**src/rtl/ngp_commit.sv**
```systemverilog
// ngp_commit: commit/writeback stage of the nandgameplus core.
//   Retires execute-stage results into X/Y, advances or redirects the PC, and
//   performs *X memory writes through a registered request/grant handshake.
//   Ports:
//     clk, rst_n              clock, asynchronous active-low reset
//     ex_valid/ex_ready       result handshake from execute (ready from state only)
//     ex_out, ex_jmp, ex_dst  result value, branch taken, dest mask {X,Y,*X}
//     rx_reg, ry_reg          architectural X/Y fed back to execute
//     pc, redirect            fetch PC and one-cycle taken-jump pulse
//     mem_req/mem_gnt         write request/grant
//     mem_addr, mem_wdata     write address/data, stable while mem_req is high
module ngp_commit #(
  parameter int WIDTH = 16,
  parameter logic [WIDTH-1:0] RESET_PC = '0
) (
  input  logic             clk,
  input  logic             rst_n,
  input  logic             ex_valid,
  output logic             ex_ready,
  input  logic [WIDTH-1:0] ex_out,
  input  logic             ex_jmp,
  input  logic [2:0]       ex_dst,
  output logic [WIDTH-1:0] rx_reg,
  output logic [WIDTH-1:0] ry_reg,
  output logic [WIDTH-1:0] pc,
  output logic             redirect,
  output logic             mem_req,
  input  logic             mem_gnt,
  output logic [WIDTH-1:0] mem_addr,
  output logic [WIDTH-1:0] mem_wdata
);
  localparam logic S_RUN  = 1'b0;
  localparam logic S_MEMW = 1'b1;
  logic             r_state;
  logic [WIDTH-1:0] r_rx;
  logic [WIDTH-1:0] r_ry;
  logic [WIDTH-1:0] r_pc;
  logic             r_redirect;
  logic             r_mem_req;
  logic [WIDTH-1:0] r_mem_addr;
  logic [WIDTH-1:0] r_mem_wdata;
  logic             w_accept;
  logic             w_done;
  assign ex_ready  = (r_state == S_RUN);
  assign w_accept  = ex_valid && ex_ready;
  // A grant only counts against a request that is already registered high.
  assign w_done    = (r_state == S_MEMW) && r_mem_req && mem_gnt;
  assign rx_reg    = r_rx;
  assign ry_reg    = r_ry;
  assign pc        = r_pc;
  assign redirect  = r_redirect;
  assign mem_req   = r_mem_req;
  assign mem_addr  = r_mem_addr;
  assign mem_wdata = r_mem_wdata;
  // Jump target and write address both use X as it was before this commit.
  always_ff @(posedge clk or negedge rst_n) begin
    if (!rst_n) begin
      r_state     <= S_RUN;
      r_rx        <= '0;
      r_ry        <= '0;
      r_pc        <= RESET_PC;
      r_redirect  <= 1'b0;
      r_mem_req   <= 1'b0;
      r_mem_addr  <= '0;
      r_mem_wdata <= '0;
    end else begin
      r_redirect <= w_accept && ex_jmp;
      if (w_accept) begin
        if (ex_dst[2]) r_rx <= ex_out;
        if (ex_dst[1]) r_ry <= ex_out;
        if (ex_dst[0]) begin
          r_mem_addr  <= r_rx;
          r_mem_wdata <= ex_out;
          r_mem_req   <= 1'b1;
          r_state     <= S_MEMW;
        end
        r_pc <= ex_jmp ? r_rx : r_pc + 1'b1;
      end else if (w_done) begin
        r_mem_req <= 1'b0;
        r_state   <= S_RUN;
      end
    end
  end
endmodule

```
**config.mk**
```make
export PLATFORM = ihp-sg13g2
export DESIGN_NAME = ngp_commit
export DESIGN_NICKNAME = d
export VERILOG_FILES = /design/src/rtl/ngp_commit.sv
export SDC_FILE = /design/constraint.sdc
export NUM_CORES = 1
export LEC_CHECK = 0
export ABC_AREA = 1
export BUFFER_PORTS_ARGS = -buffer_cell sg13g2_buf_2
export CORE_ASPECT_RATIO = 1.5
export CORE_MARGIN = 25
export CORE_UTILIZATION = 52
export CTS_CLUSTER_DIAMETER = 60
export DETAILED_ROUTE_END_ITERATION = 6
export PLACE_DENSITY = 0.79
export SYNTH_ARGS = -nofsm -noshare
export SYNTH_HDL_FRONTEND = slang
export SYNTH_SLANG_ARGS = --single-unit
```
**constraint.sdc**
```tcl
create_clock -name clk -period 1.84 [get_ports clk]
set_input_delay 0.276 -clock clk [delete_from_list [all_inputs] [get_ports clk]]
set_output_delay 0.276 -clock clk [all_outputs]
set_load 0.02 [all_outputs]
```
Word level (Yosys, flattened, before mapping)
Index checks and enable logic that the tools add are counted.
{ "classes": {"n_addsub": 1, "n_eq_ne": 1, "muxes": 4, "n_bitwise": 1, "n_reduce_logical": 8} }
{ "ops": {"columns": ["op", "n"], "rows": [
  ["adder 16 x 1 -> 16 bit (second input constant)", 1],
  ["two-way mux 16 bit", 1],
  ["AND reduction 2 bit", 4],
  ["logical AND 1 bit", 3],
  ["two-way mux 1 bit", 3],
  ["inequality test 2 bit (second input constant)", 1],
  ["nonzero test 2 bit", 1],
  ["inverter 1 bit", 1]
]} }
{ "word_totals": {"reg_bits": 82, "input_bits": 24, "out_inout_bits": 83, "wordCells": 22} }

Longest topological paths before layout
Gate-level depths: netlist (run 1).
{ "depth": {"word_depth": 4, "depth_mapped": 11, "ltp_nobuf": 11} }

Worst setup path before layout (run 1)
OpenSTA, ideal clock, no wires.
{ "synth_timing": {"kind": "reg-to-reg", "start": "register r_pc[1], in the netlist pc[1]", "end": "register r_pc[15], in the netlist pc[15]", "setup_time_ns": 0.119, "arrival_ns": 1.269, "required_time_ns": 1.721, "path_slack_ns": 0.452, "stages_incl_launch_ff": 12, "n_path_buf": 0, "path_cell_list": "dfrbpq_1 nand2_2 nor3_2 nand4_1 nor3_2 nand4_1 nor3_2 nand2_2 nand2_2 nand3_1 nand2_1 nand2_1"} }
{ "synth_via": {"elab_chain_cells": 2} }
{ "synth_lines": {"columns": ["item", "line", "rtl"], "rows": [
  ["from (decl)", "37", "logic [WIDTH-1:0] r_pc;"],
  ["from (signal assigned)", "77", "r_pc <= ex_jmp ? r_rx : r_pc + 1'b1;"],
  ["adder 16 x 1 -> 16 bit", "77", null],
  ["two-way mux 16 bit", "77", null]
]} }
Every way passes these cells.
A chain may end at the register's enable or synchronous reset.

Worst setup path in the final report (run 1)
Ends and elaborated chain as after synthesis.

==> results of run 1 <==
==> cell type report <==
cell class                 instances  share of cell area
sequential                        82               0.518
clock buffer                      17              0.0505
multi-input combinational        201               0.236
inverter                          38              0.0267
timing repair buffer             142               0.159
clock inverter                    14             0.00983
==> critical path, cell delays in order, from the launching register on <==
cell,delay (ns)
dfrbpq_1,0.21
nand2_2,0.09
nor3_2,0.11
nand4_1,0.17
nor3_2,0.17
nand4_1,0.27
nor3_2,0.16
nand2_2,0.09
nand2_2,0.04
nand3_1,0.06
nand2_1,0.04
nand2_1,0.04
==> worst paths after layout <==
path                                           from                       end  slack, ns  cells past startpoint
min                                         mem_gnt       r_state$_DFFE_PN0P_       0.08                      2
max reg2reg                       pc[1]$_DFFE_PN0P_        pc[15]$_DFFE_PN0P_       0.26                     11
max in group asynchronous                     rst_n  mem_addr[10]$_DFFE_PN0P_       1.11                      3
min in group asynchronous                     rst_n     ry_reg[6]$_DFFE_PN0P_       0.16                      1
min reg2reg                mem_wdata[5]$_DFFE_PN0P_  mem_wdata[5]$_DFFE_PN0P_       0.29                      2
max                               pc[1]$_DFFE_PN0P_        pc[15]$_DFFE_PN0P_       0.26                     11
==> where the power goes <==
part / total (mW) / internal [mW] / switching, mW
Clock: 1.14 / 0.678 / 0.464
Sequential: 3.09 / 2.91 / 0.177
Combinational: 0.932 / 0.367 / 0.565
Total: 5.16 / 3.95 / 1.21
==> cells by family after synthesis <==
kind of cell	share of synthesized area
compound gates	0.116
simple gates	0.142
buf+inv	0.0493
flops	0.653
xor+xnor	0.00708
mux	0.0325
==> cell usage in the layout (no fill, tap or decap), types with 10 or more instances in the layout <==
cell type,synthesis,final
nand2_1,80,80
buf_8,0,16
o21ai_1,58,58
buf_2,1,107
a22oi_1,10,10
nor2_1,11,11
inv_1,38,52
mux2_1,11,11
buf_1,12,34
dfrbpq_1,82,82
==> metal layers <==
metal	track usage	up-vias	wire length, microns
Metal1	-	1471	-
Metal2	0.197	1247	7840
Metal3	0.103	46	5450
Metal4	0.00179	0	267
Metal5	0	-	0
==> results.cfg, run 1 <==
[die]
num_io_pins = 107
num_rows = 34
initial_core_util = 0.542
die_x_microns = 139
nWellTaps = 0
die-area_sq_um = 25400
core_sq_um = 11400
die_y_microns = 183

[yosys]
yosysWarnings = 1
synth_seq_cells = 82
synth_seq_area_share = 0.653
synth.most_common_cell = dfrbpq_1
ys_top_cells_by_count = 82 x dfrbpq_1, 80 x nand2_1, 58 x o21ai_1
netlist-cell-type-count = 18
syn_inst = 334
synth_top_area_share = 0.653
synth_nets = 358
synth_area_per_cell_sq_um = 18.4
synth_top_area_cell = dfrbpq_1
mappedNetlistArea_sq_um = 6150
synthTopCellsByArea = dfrbpq_1 65%, nand2_1 9.4%, o21ai_1 8.6%
ys.flop_type = dfrbpq_1

[status]
violations = max-fanout violations
status = finished with violations

[finish]
final_util = 0.683
fin_nets = 506
drive_above_1_share = 0.265
fill_cells = 546
fin_area_sq_um = 7750
regArea_sq_um = 4020
antenna_cells = 0
multi_input_area_sq_um = 1830
finalNonFillerCells = 494
area_growth_pct = 26.1

[cts]
cts-root-buf = buf_4
clock-sinks = 82
insertion_delay_ns = 0.34
clk_pin_slew_ns = 0.03
cts_setup_buffers = 0
cts_max_level = 4
ctsResizeCount = 0
numCtsBuffers = 17
cts.path.max_buffers = 2
hold_buffers = 0
cts_tree = done

[run]
max-cap-violations = 0

[detailed_routing]
vias_per_cell = 5.60
wire_per_inst_microns = 27.4
drc = 0
ant_nets = 0
totalWireLength_mm = 13.6
firstDrtPassIters = 4
drt-initial-drc-count = 147
vias = 2764

[timing]
drv_slew = 0
drv_fanout = 1
worst_slew_pin_slew_ns = 0.326
fin_crit_ns = 1.58
hold-worst-slack_ns = 0.0830
fmax_mhz = 634
final.setup_skew_ns = 0.00455
finalSetupTns_ns = 0
fin_crit_sh = 0.857
setup_viol = 0
hold_viol = 0
grt_setup_unrepaired = false
final.setup.worst_slack_ns = 0.262
relSlewSlack = 0.870

[critical_path]
endpoint_kind = flop
critPathRequiredTime_ns = 2.06
worstPathArrival_ns = 1.80
cp-start-kind = flop
path_max_fanout = 4
critPathKind = reg2reg

[power_and_ir_drop]
power_density_nw_per_um2 = 665
leakage_nw = 275
peakVddDrop_uv = 10700
fin_total_pwr_mw = 5.16

[global_route]
grt_max_degree = 17
grt_pass1_wl_mm = 20.0
antenna_found_initial = 0
grt_usage = 0.0727
grt_pass1_vias = 2786
overflow = 0

[placement]
hpwl_mm = 10.9
io_buffers = 106
place_inst = 463
gp_congestion = 0.547
place_ws_ns = 0.280
dpl_cell_area_sq_um = 7290

[hold_path]
hold_class = in2reg
Note: power is estimated with default switching activity, not from simulation.
==> run 2: changes to the inputs <==
--- a/config.mk
+++ b/config.mk
@@ -9,10 +9,11 @@
 export BUFFER_PORTS_ARGS = -buffer_cell sg13g2_buf_2
 export CORE_ASPECT_RATIO = 1.5
 export CORE_MARGIN = 25
-export CORE_UTILIZATION = 52
+export CORE_UTILIZATION = 53
+export CTS_BUF_LIST = sg13g2_buf_4 sg13g2_buf_8
 export CTS_CLUSTER_DIAMETER = 60
 export DETAILED_ROUTE_END_ITERATION = 6
-export PLACE_DENSITY = 0.79
+export PLACE_DENSITY = 0.8
 export SYNTH_ARGS = -nofsm -noshare
 export SYNTH_HDL_FRONTEND = slang
 export SYNTH_SLANG_ARGS = --single-unit
==> run 2 against run 1 <==
Against the previous run:
- the run still ends with max-fanout violations unresolved
- hold slack got worse by 0.0060 ns
- utilization increased by 0.85 points
- sequential share of layout area decreased by 0.073 points
- total power about the same
- global-route usage increased by 0.14 points
- critical path depth unchanged
- highest routed layer unchanged
==> results.cfg, run 2 (synthesis gave the netlist of run 1 again) <==
[status]
status = finished with violations
violations = max-fanout violations

[cts]
hold_buffers = 0
ctsResizeCount = 0
insertion_delay_ns = 0.33
clock-sinks = 82
clk_pin_slew_ns = 0.03
cts_setup_buffers = 0
numCtsBuffers = 17
cts.path.max_buffers = 2
cts_tree = done
cts_max_level = 4
cts-root-buf = buf_4

[power_and_ir_drop]
leakage_nw = 267
fin_total_pwr_mw = 5.16
power_density_nw_per_um2 = 665
seqPwrFrac = 0.597
p_comb_frac = 0.181
p_sw_frac = 0.234
p_clk_frac = 0.222
peakVddDrop_uv = 4900
p_switching_mw = 1.21
intPower_mw = 3.96

[critical_path]
critPathRequiredTime_ns = 2.06
path_max_fanout = 4
cp-startpoint = pc[1]$_DFFE_PN0P_
rr_startpoint = pc[1]$_DFFE_PN0P_
worstPathArrival_ns = 1.76
endpoint_kind = flop
critPathKind = reg2reg
cp-start-kind = flop

[global_route]
grt_pass1_wl_mm = 20.3
grt_usage = 0.0741
grt_max_degree = 17
grt_pass1_vias = 2791
overflow = 0
antenna_found_initial = 0

[timing]
fmax_mhz = 649
worst_slew_pin_slew_ns = 0.359
finalSetupTns_ns = 0
fin_crit_sh = 0.837
drv_slew = 0
setup_viol = 0
hold_viol = 0
relSlewSlack = 0.857
fin_crit_ns = 1.54
final.setup_skew_ns = 0.00193
grt_setup_unrepaired = false
drv_fanout = 1

[finish]
antenna_cells = 0
drive_above_1_share = 0.269
fin_nets = 507
final_common_cell = buf_2
mostFrequentLayoutCells = 109 x buf_2, 82 x dfrbpq_1, 80 x nand2_1
final_util = 0.692
fill_cells = 545
fin_area_sq_um = 7770
area_growth_pct = 26.3

[die]
die_x_microns = 138
nWellTaps = 0
initial_core_util = 0.548
core_sq_um = 11200
die-area_sq_um = 25100
die_y_microns = 182
num_rows = 34
num_io_pins = 107

[placement]
gp_congestion = 0.535
dpl_cell_area_sq_um = 7300
hpwl_mm = 11.0
io_buffers = 106

[detailed_routing]
firstDrtPassIters = 4
wire_per_inst_microns = 27.2
metal4_length_microns = 355
wl_metal2_mm = 7.98
ant_nets = 0
totalWireLength_mm = 13.5
drt-initial-drc-count = 145
vias = 2774
wl_metal3_mm = 5.13
drc = 0
vias_per_cell = 5.60

[hold_path]
holdCritStartpoint = mem_gnt
hold_class = in2reg

[run]
max-cap-violations = 0
==> run 2: layer usage <==
| layer | vias up | track usage | share of wire |
|---|---|---|---|
| Metal5 | - | 0 | 0 |
| Metal4 | 0 | 0 | 0.026 |
| Metal3 | 60 | 0.101 | 0.38 |
| Metal2 | 1236 | 0.208 | 0.59 |
| Metal1 | 1478 | - | - |
==> run 2: layout make-up <==
cell class              instances  area [sq um]  area share
flip-flops and latches         82          4020       0.517
multi-input cells             201          1830       0.236
repair buffers                143          1240       0.160
clock buffers                  17           392      0.0505
inverters                      38           207      0.0266
clock inverters                14          76.2     0.00981
==> run 2: path summary, 6_finish.rpt <==
check	endpoint	slack, ns	cells after the start
worst min-delay path	r_state$_DFFE_PN0P_	0.08	2
worst max-delay path	pc[15]$_DFFE_PN0P_	0.30	11
worst min register to register	ry_reg[5]$_DFFE_PN0P_	0.29	2
max in group asynchronous	ry_reg[5]$_DFFE_PN0P_	1.13	3
min in group asynchronous	ry_reg[12]$_DFFE_PN0P_	0.18	1
worst max register to register	pc[15]$_DFFE_PN0P_	0.30	11
==> run 2: critical path, cell delays in order, from the launching register on <==
cell and delay [ns]:
dfrbpq_1 0.21, nand2_2 0.09, nor3_2 0.10, nand4_1 0.17
nor3_2 0.17, nand4_1 0.25, nor3_2 0.17, nand2_2 0.09
nand2_2 0.04, nand3_1 0.06, nand2_1 0.04, nand2_1 0.04
==> run 2: through the flow <==
step	worst slack (ns)	cells	hold WS, ns
floorplan	0.452	334	0.330
global placement	0.386	464	0.278
detailed placement	0.322	464	0.284
CTS	0.309	495	0.0603
global route	0.159	495	0.0412
finish	0.300	495	0.0770
==> run 2: power groups by stage <==
stage	Combinational (mW)	Clock (mW)	Sequential, mW
CTS	0.957	1.16	3.09
detailed placement	0.953	0	3.11
finish	0.936	1.14	3.08
global route	1.02	1.24	3.12
floorplan	0.274	0	3.29
global placement	0.929	0	3.09
==> run 3: changes to the inputs <==
==> config.mk (replaced) <==
export PLATFORM = ihp-sg13g2
export DESIGN_NAME = ngp_commit
export DESIGN_NICKNAME = d
export VERILOG_FILES = /design/src/rtl/ngp_commit.sv
export SDC_FILE = /design/constraint.sdc
export NUM_CORES = 1
export LEC_CHECK = 0
export ABC_AREA = 0
export BUFFER_PORTS_ARGS = -buffer_cell sg13g2_buf_2
export CORE_ASPECT_RATIO = 1.5
export CORE_MARGIN = 25
export CORE_UTILIZATION = 48
export CTS_BUF_LIST = sg13g2_buf_4 sg13g2_buf_8
export CTS_CLUSTER_DIAMETER = 60
export DETAILED_ROUTE_END_ITERATION = 6
export PLACE_DENSITY = 0.76
export SYNTH_ARGS = -nofsm -noshare
export SYNTH_HDL_FRONTEND = slang
export SYNTH_SLANG_ARGS = --single-unit
==> constraint.sdc (replaced) <==
create_clock -name clk -period 1.4 [get_ports clk]
set_input_delay 0.21 -clock clk [delete_from_list [all_inputs] [get_ports clk]]
set_output_delay 0.21 -clock clk [all_outputs]
set_load 0.02 [all_outputs]
==> run 3 against run 2 <==
Against the previous run:
- the run still ends with max-fanout violations unresolved
- non-clock buffer count is 1 higher
- total power is 40% higher
- cell area is 2.6% higher
- via count is 4.5% lower
- sequential power is 38% higher
- largest cell class unchanged
- largest power group unchanged
==> results.cfg, run 3 <==
[finish]
finalNonFillerCells = 431
final_common_cell = buf_2
area_growth_pct = 25.8
fin_nets = 443
antenna_cells = 0
fill_cells = 631
drive_above_1_share = 0.306
mostFrequentLayoutCells = 107 x buf_2, 82 x dfrbpq_1, 64 x mux2_1

[cts]
clk_pin_slew_ns = 0.03
cts.path.max_buffers = 2
cts_tree = done
cts_setup_buffers = 0
cts-root-buf = buf_4
numCtsBuffers = 17
ctsResizeCount = 0
clock-sinks = 82
cts_max_level = 4
insertion_delay_ns = 0.34

[placement]
gp_congestion = 0.517
hpwl_mm = 11.2
io_buffers = 106
place_inst = 399

[yosys]
synth_seq_area_share = 0.634
synth_top_area_share = 0.634
synth_top_area_cell = dfrbpq_1
synth_area_per_cell_sq_um = 23.4
netlist-cell-type-count = 23
ys.flop_type = dfrbpq_1
synth.most_common_cell = dfrbpq_1
synth_seq_cells = 82
mappedNetlistArea_sq_um = 6330
syn_inst = 271
yosysWarnings = 1
ys_top_cells_by_count = 82 x dfrbpq_1, 64 x mux2_1, 17 x o21ai_1
synth_nets = 295
synthTopCellsByArea = dfrbpq_1 63%, mux2_1 18%, o21ai_1 2.4%

[critical_path]
cp-start-kind = flop
critPathKind = reg2reg
max_stage_delay_ns = 0.24
critPathTopFamily = simple AND/OR/NAND/NOR gates
endpoint_kind = flop
critPathRequiredTime_ns = 1.63
worstPathCellList = nor2b_1 > nand2_2 > buf_1 > mux2_1
worstPathArrival_ns = 1.44
r2r_slack_ns = 0.19
path_max_fanout = 8
cp_slowest_cell = nor2b_1
critPathBufInv = 1

[timing]
hold_viol = 0
fin_crit_ns = 1.21
hold-worst-slack_ns = 0.0702
fin_crit_sh = 0.865
worst_slew_pin_slew_ns = 0.280
relSlewSlack = 0.888
drv_slew = 0
grt_setup_unrepaired = false
final.setup_skew_ns = 0.00381
setup_viol = 0
drv_fanout = 1
fmax_mhz = 826
finalSetupTns_ns = 0

[die]
num_rows = 36
die-area_sq_um = 27400
core_sq_um = 12700
initial_core_util = 0.500
num_io_pins = 107
die_y_microns = 191
die_x_microns = 144
nWellTaps = 0

[global_route]
antenna_found_initial = 0
grt_usage = 0.0728
grt_pass1_wl_mm = 20.7
grt_pass1_vias = 2760
overflow = 0
grt_max_degree = 17

[detailed_routing]
drc = 0
vias_per_cell = 6.14
vias = 2648
drt-initial-drc-count = 206
firstDrtPassIters = 4
totalWireLength_mm = 14.0
ant_nets = 0
wire_per_inst_microns = 32.4

[power_and_ir_drop]
peakVddDrop_uv = 6890
power_density_nw_per_um2 = 910
leakage_nw = 349
fin_total_pwr_mw = 7.25

[status]
violations = max-fanout violations
status = finished with violations

[hold_path]
hold_class = in2reg

[run]
max-cap-violations = 0
## run 3: cell count changes after synthesis, moves of 3 or more
cell	previous run	this run
nand2_1	80	10
mux2_1	11	64
o21ai_1	58	17
inv_1	38	9
nor3_1	0	11
buf_2	1	7
nor4_1	0	6
a221oi_1	1	6
a22oi_1	10	5
buf_1	12	7
nand2b_1	3	6
nor3_2	3	0
## run 3: worst paths after layout
check | endpoint | from | cells after the start
setup reg to reg | mem_addr[5]$_DFFE_PN0P_ | r_state$_DFFE_PN0P_ | 4
setup / recovery | mem_addr[5]$_DFFE_PN0P_ | r_state$_DFFE_PN0P_ | 4
max in group asynchronous | mem_wdata[3]$_DFFE_PN0P_ | rst_n | 3
min in group asynchronous | ry_reg[6]$_DFFE_PN0P_ | rst_n | 1
hold reg to reg | pc[7]$_DFFE_PN0P_ | pc[7]$_DFFE_PN0P_ | 2
hold / removal | ry_reg[1]$_DFFE_PN0P_ | ex_out[1] | 2
## run 3: through the flow
stage,instance area [sq um],utilization,setup slack (ns)
floorplan,6330,-,0.315
global placement,7480,0.590,0.159
detailed placement,7480,0.590,0.107
CTS,7970,0.629,0.183
global route,7970,0.629,0.0775
finish,7970,0.629,0.189
## run 3: area by class of cell
cell class	instances	area [sq um]	share of cell area
Timing Repair Buffer	144	1300	0.163
Multi-Input combinational cell	165	2140	0.268
Sequential cell	82	4020	0.504
Inverter	9	49.0	0.00615
Clock buffer	17	392	0.0492
Clock inverter	14	76.2	0.00957
## run 3: where the power goes
group	switching [mW]	internal, mW	total (mW)
combinational	0.825	0.678	1.50
sequential	0.312	3.92	4.24
clock	0.614	0.893	1.51
total	1.75	5.50	7.25
## run 3: per-layer routing
metal / vias to the layer above / wire length (microns) / part of all wire / GRT usage
Metal1: 1363 / - / - / -
Metal5: - / 0 / 0 / 0
Metal3: 77 / 5220 / 0.37 / 0.0981
Metal4: 0 / 434 / 0.031 / 0.000166
Metal2: 1208 / 8310 / 0.60 / 0.204
## run 3: cells by family (layout without fill, tap and decap cells)
family,count (synthesis),in the layout,synth area share
AO/OA/AOI/OAI,35,35,0.0567
multiplexers,64,64,0.183
AND/OR/NAND/NOR,66,66,0.0974
buffers and inverters,24,184,0.0281
flip-flops,82,82,0.634
## run 3: repair_timing
action                                  CTS  global route
hold endpoints to repair                  1             0
endpoints found under the setup margin    0             0
hold buffers                              1             0
